$ cat src/rtl/fib_req_arbiter.sv
// fib_req_arbiter: round-robin front end sharing one Fibonacci engine
// among N_REQ clients; each job resets, starts and awaits the engine.
module fib_req_arbiter #(
  parameter int N_REQ   = 4,
  parameter int WIDTH   = 10,
  parameter int TIMEOUT = 64
) (
  input  logic                   Clk,
  input  logic                   Rst,
  input  logic [N_REQ-1:0]       Req,
  input  logic [N_REQ*WIDTH-1:0] ReqNum,
  output logic [N_REQ-1:0]       Ack,
  output logic [N_REQ-1:0]       Grant,
  output logic [WIDTH-1:0]       RespResult,
  output logic                   RespErr,
  output logic                   Busy,
  output logic                   EngRst,
  output logic                   EngStart,
  output logic [WIDTH-1:0]       EngNumber,
  input  logic [WIDTH-1:0]       EngResult,
  input  logic                   EngDone
);

  localparam int SW = $clog2(N_REQ);
  localparam logic [7:0] TO_LAST = 8'(TIMEOUT - 1);

  typedef enum logic [2:0] {
    IDLE  = 3'd0,
    CLR   = 3'd1,
    START = 3'd2,
    WAIT  = 3'd3,
    RESP  = 3'd4
  } state_t;

  state_t        state;
  logic [SW-1:0] sel;
  logic [SW-1:0] last;
  logic [SW-1:0] win;
  logic [SW-1:0] cand;
  logic [SW:0]   nxt;
  logic          found;
  logic [7:0]    cnt;

  // first set request scanning upward from last+1, wrapping
  always_comb begin
    win   = '0;
    found = 1'b0;
    nxt   = '0;
    cand  = '0;
    for (int i = 0; i < N_REQ; i++) begin
      nxt = {1'b0, last} + (SW+1)'(i + 1);
      if (nxt >= (SW+1)'(N_REQ))
        nxt = nxt - (SW+1)'(N_REQ);
      cand = nxt[SW-1:0];
      if (!found && Req[cand]) begin
        found = 1'b1;
        win   = cand;
      end
    end
  end

  always_ff @(posedge Clk) begin
    if (Rst) begin
      state      <= IDLE;
      sel        <= '0;
      last       <= SW'(N_REQ - 1);
      cnt        <= '0;
      Ack        <= '0;
      Grant      <= '0;
      RespResult <= '0;
      RespErr    <= 1'b0;
      Busy       <= 1'b0;
      EngRst     <= 1'b1;
      EngStart   <= 1'b0;
      EngNumber  <= '0;
    end else begin
      Ack      <= '0;
      EngRst   <= 1'b0;
      EngStart <= 1'b0;
      case (state)
        IDLE: begin
          if (found) begin
            sel       <= win;
            Grant     <= N_REQ'(1) << win;
            EngNumber <= ReqNum[int'(win)*WIDTH +: WIDTH];
            Busy      <= 1'b1;
            EngRst    <= 1'b1;
            state     <= CLR;
          end
        end
        CLR: begin
          EngStart <= 1'b1;
          state    <= START;
        end
        START: begin
          cnt   <= '0;
          state <= WAIT;
        end
        WAIT: begin
          // Done takes priority over a timeout in the same cycle
          if (EngDone) begin
            RespResult <= EngResult;
            RespErr    <= 1'b0;
            Ack        <= Grant;
            state      <= RESP;
          end else if (cnt == TO_LAST) begin
            RespResult <= '0;
            RespErr    <= 1'b1;
            Ack        <= Grant;
            state      <= RESP;
          end else begin
            cnt <= cnt + 8'd1;
          end
        end
        RESP: begin
          last  <= sel;
          Grant <= '0;
          Busy  <= 1'b0;
          state <= IDLE;
        end
        default: begin
          Grant <= '0;
          Busy  <= 1'b0;
          state <= IDLE;
        end
      endcase
    end
  end

endmodule

$ cat config.mk
export PLATFORM = asap7
export DESIGN_NAME = fib_req_arbiter
export DESIGN_NICKNAME = d
export VERILOG_FILES = /design/src/rtl/fib_req_arbiter.sv
export SDC_FILE = /design/constraint.sdc
export NUM_CORES = 1
export LEC_CHECK = 0
export BUFFER_PORTS_ARGS = -buffer_cell BUFx2_ASAP7_75t_R
export CORE_ASPECT_RATIO = 2
export CORE_MARGIN = 0.75
export CORE_UTILIZATION = 40
export CORNER = BC
export CTS_CLUSTER_DIAMETER = 30
export CTS_CLUSTER_SIZE = 8
export DETAILED_ROUTE_END_ITERATION = 10
export GPL_TIMING_DRIVEN = 0
export MAX_ROUTING_LAYER = M5
export PLACE_DENSITY_LB_ADDON = 0.05
export SLEW_MARGIN = 20
export SYNTH_ARGS = -nofsm -noshare
export SYNTH_HDL_FRONTEND = slang
export SYNTH_SLANG_ARGS = --single-unit
$ cat constraint.sdc
# times in ps, capacitances in fF
create_clock -name Clk -period 260 [get_ports Clk]
set_input_delay 13 -clock Clk [delete_from_list [all_inputs] [get_ports Clk]]
set_output_delay 13 -clock Clk [all_outputs]
set_load 5 [all_outputs]
==> results of run 1 <==
logic make-up (layout without fill, tap and decap cells):
| logic type | after synthesis | in the layout | synth area share (%) |
|---|---|---|---|
| buffers and inverters | 64 | 174 | 9.45 |
| xor gates and xnor gates | 1 | 1 | 0.454 |
| and+or+nand+nor | 109 | 109 | 27.1 |
| DFF | 47 | 47 | 38.8 |
| AOI/OAI and AO/OA | 75 | 75 | 24.2 |
power groups by stage:
| stage | sequential (uW) | clock (uW) | combinational, uW |
|---|---|---|---|
| after global routing | 303 | 186 | 189 |
| final | 303 | 175 | 180 |
| after floorplan | 313 | 0 | 130 |
| after detailed placement | 314 | 0 | 176 |
| after CTS | 303 | 178 | 180 |
| after global placement | 314 | 0 | 175 |
registers in the layout (all words and copies together) (netlist names):
signal	cells
RespErr	1
RespResult	10
last	2
Ack	4
Busy	1
Grant	4
state	3
EngRst	1
EngStart	1
sel	2
EngNumber	10
cnt	8
placed cells by master, fill, tap and decap left out, types with 3 or more instances in the layout:
master and n:
AND2x2 36, AND3x1 10, AO21x1 16, AOI21x1 3, AOI221x1 3, BUFx2 111, BUFx3 4, BUFx4 5
DFFHQNx1 47, INVx1 50, NAND2x1 23, NOR2x1 11, OA211x2 15, OA21x2 24, OAI21x1 5, OAI22x1 5
OR2x2 5, OR3x1 22
per-stage QoR:
step / hold WS, ps / worst slack [ps] / cell area (um2) / total power (uW) / utilization [%]
2_1_floorplan: 21.8 / 58.8 / 35.3 / 443 / -
4_1_cts: 0.650 / 41.4 / 46.3 / 661 / 53.2
3_3_place_gp: 35.6 / 41.3 / 44.6 / 489 / 51.2
6_report: 1.76 / 41.9 / 46.6 / 658 / 53.4
5_1_grt: 0.0181 / 32.8 / 46.6 / 678 / 53.4
3_5_place_dp: 35.9 / 38.9 / 44.6 / 490 / 51.2
worst max-delay path by stage:
stage               slack [ps]            to     from
floorplan                   59  EngNumber[2]  last[1]
global placement            41  EngNumber[8]  last[1]
detailed placement          39  EngNumber[8]  last[1]
CTS                         41  EngNumber[6]  last[1]
global route                33  EngNumber[6]  last[1]
finish                      42  EngNumber[6]  last[1]
per-layer routing:
| metal | part of all wire (%) | GRT usage, % | vias up |
|---|---|---|---|
| M1 | - | - | 1183 |
| M2 | 37 | 16.3 | 1419 |
| M3 | 50 | 16.8 | 126 |
| M4 | 4.9 | 2.16 | 69 |
| M5 | 7.2 | 4.22 | 0 |
| M6 | 0 | - | 0 |
| M7 | 0 | - | - |
worst min-delay path: cells and delay by family:
kind                   cells  cell delay [ps]
buffers and inverters      1               11
AOI/OAI and AO/OA          2               34
layout make-up:
cell class | instances | area (um2)
timing repair buffer | 102 | 7.44
multi-input combinational | 185 | 18.3
buffer | 14 | 1.15
fill | 519 | 40.6
tap | 98 | 2.86
inverter | 50 | 2.19
sequential | 47 | 13.7
clock buffer | 7 | 0.860
clock inverter | 1 | 0.0729
==> results.md, run 1 <==
- Run status: finished, final reports clean
- P per Cell Area: 14100 nW/um2
- Max Cap Viol: 0
- Layout Skew: a little under 3 ps
- Max Buffers Root-to-Sink: 2
- CP max FO: 10
- Synth Net Count: between 300 and 400
- Switch share: roughly 29%
- Clk sinks: 47
- R2R Path End: EngNumber[6]
- Most common cell on crit path: AO21x1
- Setup TNS: 0 ps
- Die area: 120 um2
- Routed wl M4: 37 um
- CP arrival: 254 ps
- Largest net degree at the start of global routing: 15
- Post-synth top area share: around 39%
- Fmax: roughly 4600 MHz
- DRT iter0 DRCs: 18
- Clk slew on worst S/H paths: 20 ps
- Final Non-Filler Cells: 504
- Min-delay src: ReqNum[27]
- Warnings, synthesis: 1
- Lkg Pwr: around 0.028 uW
- Postcts setup bufs: 0
- IO Pins: 89
- Yosys reg bits: 47
- Cells on Worst Hold Path: 3
- Maximum VDD drop: 2700 uV
- Count leader, synth: INVx1
- CP max stage delay: 55 ps
- Critical Path End Type: flop
- Share of layout cells above drive strength 1: 51.0%
- Register-to-register setup slack: between 40 and 50 ps
- Reg2Reg Depth: 7
- Hold path endpoint: EngNumber[7]
- Req. time, crit path: roughly 300 ps
- Initial core utilization: between 40% and 50%
- # setup viols final: 0
- Tcrit/Tclk final: between 80 and 90%
- Clock buffer count from CTS: 5
- GRT Total Usage: 10.5%
- Tmin final: between 200 and 250 ps
- CTS H-tree depth: 2
- M3 wire len: 378 um
- Die width: roughly 8.1 um
- Vias in the first global route: 2923
- Hold crit path type: in -> reg
- Sequential power share: 46.0%
- Routability cong.: slightly below 0.6
- Crit-path cells: AND2x2, AO21x1, AOI221x1, BUFx2, BUFx3, AO21x1, OA211x2
- Site Rows: 49
- Critical path's top delay family: compound AO/OA/AOI/OAI gates
- Final hold viol count: 0
- Worst path slowest cell: DFFHQNx1
- Core footprint: 87.2 um2
- Net Switching: 191 uW
- Synth-to-Final Area Change: 31.8%
- Gates resized, CTS repair: 0
- Drt first pass iters: 2
- Leading area contributor after synthesis: DFFHQNx1
- Cells after Synth: slightly below 300
- Grt total ovfl: 0
- Post-synth top cells: INVx1 (50), DFFHQNx1 (47), AND2x2 (36)
- Critical path buffers and inverters: 2
- Synth unique cells: 25
- First-pass GRT wire length: 1240 um
- Async set-reset flop share out of synthesis: 0%
- CTS tree: built
- WP depth: 7
- Final nets: 462
- Post-DP HPWL: between 500 and 600 um
- Int Pwr: 467 uW
- CTS root buf: BUFx4
- Comb pwr share: 27.4%
- Die Y: 14.8 um
- DR WL/cell: 1.49 um
- Synthesized area per cell: 0.119 um2
- Worst setup path category: reg -> reg
- Placed Cells incl. Taps: 482
- Reg-to-reg startpoint: last[1]
- Post-Route WL: 750 um
- Worst-Skew Late Latency: 44 ps
- Most used DFF post-synth: DFFHQNx1
- # diodes: 0
- Rel. slew slack: between 80% and 90%
- Sequential share of the synthesized area: approximately two fifths
- Routed vias/inst: 5.55
- Netlist Area Pre-Place: 35.3 um2
- Port bufs: 88
- DR DRC count: 0
- Synth top area cells: DFFHQNx1 (39%), AND2x2 (8.9%), OA21x2 (6.9%)
- M2 wire length: 279 um
- Vias: 2797
- Worst setup SP type: flop
- Clock Power Share: 26.6%
- Worst slew pin tran: about 53 ps
- RSZ-0062 raised after global routing: no
- Detail Route Antenna Nets: 0
- Final Max Tran Viols: 0
- Hold buffers post-CTS: 11
Note: power is estimated with default switching activity, not from simulation.
==> run 2, diff against run 1 <==
==> constraint.sdc (replaced) <==
# times in ps, capacitances in fF
create_clock -name Clk -period 210 [get_ports Clk]
set_input_delay 10.5 -clock Clk [delete_from_list [all_inputs] [get_ports Clk]]
set_output_delay 10.5 -clock Clk [all_outputs]
set_load 5 [all_outputs]
==> results.md, run 2 (synthesis results as in run 1) <==
- Net Switching: 238 uW
- Fillers: 523
- Die area: 120 um2
- Clock Power Share: 26.3%
- Reg2Reg Depth: 7
- Initial core utilization: between 40% and 50%
- DR WL/cell: 1.49 um
- Most used routing layer: M3
- Critical path's top delay family: compound AO/OA/AOI/OAI gates
- CTS H-tree depth: 2
- Hold path endpoint: RespResult[0]
- CP arrival: about 250 ps
- Maximum VDD drop: 3290 uV
- Detail Route Antenna Nets: 0
- CTS root buf: BUFx4
- Final Non-Filler Cells: 517
- Max Cap Viol: 0
- Min Hold Slack: 2.84 ps
- # diodes: 0
- Cells on Worst Hold Path: 5
- Drt first pass iters: 2
- Most common cell on crit path: AND2x2
- Final instance area: 47.6 um2
- Core footprint: 87.2 um2
- Routed vias/inst: 5.56
- Worst-Skew Late Latency: between 40 and 50 ps
- CP max FO: 10
- Commonest cells after routing, fill and taps aside: BUFx2 (119), INVx1 (50), DFFHQNx1 (46)
- Post-Route WL: 771 um
- Reg-to-reg startpoint: last[1]
- Area after DPL: 44.6 um2
- Placed Cells incl. Taps: 482
- Clk sinks: 47
- Tmin final: 207 ps
- Fmax: 4830 MHz
- # setup viols final: 0
- Reg area: between 10 and 15 um2
- Grt total ovfl: 0
- Register-to-register setup slack: roughly 3.1 ps
- Min-delay src: EngResult[0]
- Final Max Tran Viols: 0
- Vias in the first global route: 2984
- DR DRC count: 0
- First-pass GRT wire length: between 1000 and 1500 um
- Critical path buffers and inverters: 1
- Sequential power share: 45.7%
- Port bufs: 88
- Run status: finished, final reports clean
- Clock buffer count from CTS: 5
- DRT iter0 DRCs: 31
- Site Rows: 49
- Worst slew pin tran: 50.8 ps
- GRT Total Usage: 10.8%
- Top Registers: EngNumber: 10 flops, RespResult: 10 flops, cnt: 8 flops
- Hold crit path type: in -> reg
- Tcrit/Tclk final: 98.5%
- Critical Path End Type: flop
- GR Util M3: 17.5%
- Clk slew on worst S/H paths: 20 ps
- RSZ-0062 raised after global routing: yes
- CTS tree: built
- Synth-to-Final Area Change: 34.8%
- P per Cell Area: 17200 nW/um2
- Switch share: 29.0%
- Final nets: 475
- Max Buffers Root-to-Sink: 2
- Share of layout cells above drive strength 1: 52.7%
- Req. time, crit path: roughly 250 ps
- Multi-input gate area: approximately 18 um2
- Vias: approximately 2.9k
- Rel. slew slack: between 80% and 90%
- Most common cell after layout, fill and taps aside: BUFx2
- Routability cong.: 0.583
- GRT M2 Usage: around 17%
- Worst setup path category: reg -> reg
- Layout Skew: 2.71 ps
- Crit-path cells: AND2x2, AO21x1, AO221x2, BUFx6f, AND2x2, OR3x1, OA211x2
- Int Pwr: 583 uW
- Post-DP HPWL: 584 um
- Largest net degree at the start of global routing: 15
- IO Pins: just under 90
- Final hold viol count: 0
- Worst setup SP type: flop
- Die width: 8.15 um
- Lkg Pwr: 0.0292 uW
- CP max stage delay: 54 ps
- Worst path slowest cell: DFFHQNx2
- Grt M4 use: approximately 2.1%
- Die Y: 14.8 um
- R2R Path End: EngNumber[3]
- Comb pwr share: 28.0%
## run 2: worst max path at each step
stage          startpoint           end  cells after the start  slack [ps]
6_report          last[1]  EngNumber[3]                      7           3
5_1_grt           last[1]  EngNumber[8]                      7        -0.3
4_1_cts           last[1]  EngNumber[6]                      7         0.2
3_5_place_dp      last[1]  EngNumber[8]                      7         -11
3_3_place_gp      last[1]  EngNumber[8]                      7          -9
2_1_floorplan     last[1]  EngNumber[2]                      7           9
## run 2: power by group through the flow
stage / Clock, uW / Sequential [uW] / Combinational, uW
4_1_cts: 220 / 375 / 229
6_report: 216 / 375 / 230
3_3_place_gp: 0 / 388 / 217
3_5_place_dp: 0 / 388 / 218
2_1_floorplan: 0 / 387 / 160
5_1_grt: 231 / 376 / 241
## run 2: repair_timing
action,4_1_cts,5_1_grt
gates cloned,1,0
resized for setup,2,1
hold buffers,22,0
setup endpoints to repair,9,10
pin swaps,0,1
setup buffers,0,4
hold endpoints to repair,24,0
## run 2: metal layers
metal,up-vias,share of wire (%),wire length (um)
M7,-,0,0
M2,1446,37,284
M6,0,0,0
M3,148,51,391
M5,0,6.9,53
M4,69,5.6,43
M1,1209,-,-
## run 2: cell type report
type                    instances  share of cell area [%]
plain buffers                  14                    2.51
clock buffers                   7                    1.81
clock inverters                 1                   0.153
inverters                      50                    4.59
multi-input cells             185                    38.4
flip-flops and latches         47                    28.8
well taps                      98                    6.00
repair buffers                115                    17.7
## run 2: worst min-delay path, cell delays in order
cell and delay [ps]:
BUFx2 10, BUFx2 12, NAND2x1 8, OA21x2 13
NOR2x1 6
## run 2: stage by stage
stage | setup TNS [ps] | utilization [%] | total power [uW] | setup slack (ps)
after floorplan | 0 | - | 548 | 8.79
after global placement | -65.3 | 51.2 | 605 | -8.70
after detailed placement | -85.9 | 51.2 | 606 | -11.1
after CTS | 0 | 54.2 | 824 | 0.183
after global routing | -0.290 | 54.6 | 847 | -0.290
final | 0 | 54.6 | 821 | 3.14
==> run 3, diff against run 2 <==
--- a/config.mk
+++ b/config.mk
@@ -13,7 +13,6 @@
 export CTS_CLUSTER_DIAMETER = 30
 export CTS_CLUSTER_SIZE = 8
 export DETAILED_ROUTE_END_ITERATION = 10
-export GPL_TIMING_DRIVEN = 0
 export MAX_ROUTING_LAYER = M5
 export PLACE_DENSITY_LB_ADDON = 0.05
 export SLEW_MARGIN = 20
==> constraint.sdc (replaced) <==
# times in ps, capacitances in fF
create_clock -name Clk -period 190 [get_ports Clk]
set_input_delay 9.5 -clock Clk [delete_from_list [all_inputs] [get_ports Clk]]
set_output_delay 9.5 -clock Clk [all_outputs]
set_load 5 [all_outputs]
==> results.md, run 3 (synthesis results as in run 1) <==
- RSZ-0062 raised after global routing: yes
- Comb pwr share: between 30 and 40%
- Req. time, crit path: 232 ps
- Critical path buffers and inverters: 3
- Grt total ovfl: 0
- Max Cap Viol: 0
- Commonest cells after routing, fill and taps aside: BUFx2 (110), INVx1 (50), DFFHQNx1 (46)
- Site Rows: 49
- Worst setup SP type: flop
- Final Max Tran Viols: 0
- Worst slew pin tran: 65.8 ps
- Reg area: 13.7 um2
- Worst-Skew Late Latency: 43 ps
- Share of layout cells above drive strength 1: 53.2%
- Worst setup margin: -7.31 ps
- Most common cell on crit path: BUFx3
- Maximum VDD drop: between 4000 and 5000 uV
- DR WL/cell: 1.39 um
- IO Pins: 89
- Largest net degree at the start of global routing: 22
- Final hold viol count: 0
- P per Cell Area: 18000 nW/um2
- Clock buffer count from CTS: 5
- Net Switching: between 200 and 300 uW
- Post-Route WL: 725 um
- Die area: 120 um2
- Final nets: between 400 and 500
- Multi-input gate area: 18.4 um2
- Critical Path End Type: flop
- CTS root buf: BUFx4
- Worst setup path category: reg -> reg
- Worst path slowest cell: DFFHQNx2
- GRT Total Usage: 9.98%
- DRT iter0 DRCs: 34
- Failing checks: negative setup slack
- # diodes: 0
- Fillers: 518
- Initial core utilization: roughly two fifths
- Int Pwr: 610 uW
- Clk slew on worst S/H paths: 20 ps
- # setup viols final: 10
- Routed vias/inst: 5.51
- Sequential power share: 47.9%
- CTS H-tree depth: 2
- Detail Route Antenna Nets: 0
- Fin util: 55.2%
- Final instance area: 48.1 um2
- Core footprint: 87.2 um2
- Critical path's top delay family: compound AO/OA/AOI/OAI gates
- CP max stage delay: 51 ps
- First-pass GRT wire length: 1190 um
- CP max FO: 6
- Top Registers: EngNumber: 10 flops, RespResult: 10 flops, cnt: 8 flops
- Port bufs: 88
- Max Buffers Root-to-Sink: 2
- Die width: a little over 8 um
- Post-DP HPWL: 544 um
- Tcrit/Tclk final: 104%
- Rel. slew slack: 79.4%
- Vias: roughly 2.9k
- Synth-to-Final Area Change: 36.3%
- Most common cell after layout, fill and taps aside: BUFx2
- CP arrival: 239 ps
- DR DRC count: 0
- CTS tree: built
- Vias in the first global route: 2888
- Run status: complete, but fails checks
- Fmax: 5070 MHz
- Lkg Pwr: 0.0302 uW
- Clock Power Share: 21.9%
- Drt first pass iters: 4
- Layout Skew: 2.95 ps
- Routability cong.: 0.562
- Clk sinks: 47
- Area after DPL: 45.6 um2
- Hold crit path type: in -> reg
- Switch share: 29.5%
- Crit-path cells: INVx1, AO21x2, BUFx3, AOI221x1, BUFx3, AND2x2, OR3x1, OA211x2
- Die Y: about 15 um
- Tmin final: 197 ps
==> run 3: cell types whose count changed in the layout (fill, tap and decap cells not counted), sizes merged <==
cell	change
AO221	+1
BUF	+3
==> run 3: power by group through the flow <==
| stage | combinational, uW | sequential [uW] | clock (uW) |
|---|---|---|---|
| finish | 261 | 414 | 189 |
| CTS | 262 | 414 | 194 |
| global route | 273 | 415 | 204 |
| floorplan | 178 | 428 | 0 |
| detailed placement | 249 | 428 | 0 |
| global placement | 248 | 428 | 0 |
==> run 3: routing by layer <==
metal,share of wire (%),vias to the layer above,wire (um),GRT usage [%]
M1,-,1222,-,-
M2,36,1442,262,14.6
M3,50,141,359,16.7
M4,6.8,64,49,2.20
M5,7.6,0,55,3.66
M6,0,0,0,-
M7,0,-,0,-
==> run 3: timing repair <==
| action | CTS | global route |
|---|---|---|
| endpoints found under the hold margin | 21 | 1 |
| cloned | 1 | 0 |
| setup endpoints to repair | 10 | 12 |
| pin swaps | 1 | 1 |
| hold buffers | 20 | 1 |
| setup buffers | 1 | 1 |
| gates resized for setup | 1 | 0 |
==> run 3: final timing paths <==
| path | startpoint | end | slack, ps | cells past startpoint |
|---|---|---|---|---|
| worst max-delay path | last[1] | EngNumber[2] | -7 | 8 |
| worst min-delay path | EngResult[7] | RespResult[7] | 3 | 5 |
| worst min register to register | Grant[1] | Grant[1] | 35 | 1 |
| worst max register to register | last[1] | EngNumber[2] | -7 | 8 |
==> run 3: tightest hold or removal path: cells and delay by family <==
kind	cells	cell delay, ps
buffers and inverters	2	23
AOI/OAI and AO/OA	1	13
and+or+nand+nor	2	13
==> run 3: final cells by class <==
type / instances / area share, %
Sequential cell: 47 / 28.5
Clock inverter: 1 / 0.151
Tap cell: 98 / 5.94
Clock buffer: 6 / 1.21
Inverter: 50 / 4.54
Multi-Input combinational cell: 186 / 38.3
Timing Repair Buffer: 133 / 21.4
==> run 3: stage by stage <==
step	total power, uW	cells	setup slack (ps)	hold slack [ps]	setup TNS [ps]
floorplan	606	296	-8.72	18.3	-77.1
global placement	676	490	-14.6	35.5	-139
detailed placement	677	490	-16.6	35.5	-162
CTS	870	519	-7.07	0.258	-55.1
global route	892	521	-12.7	2.52	-111
finish	865	521	-7.31	3.38	-51.7
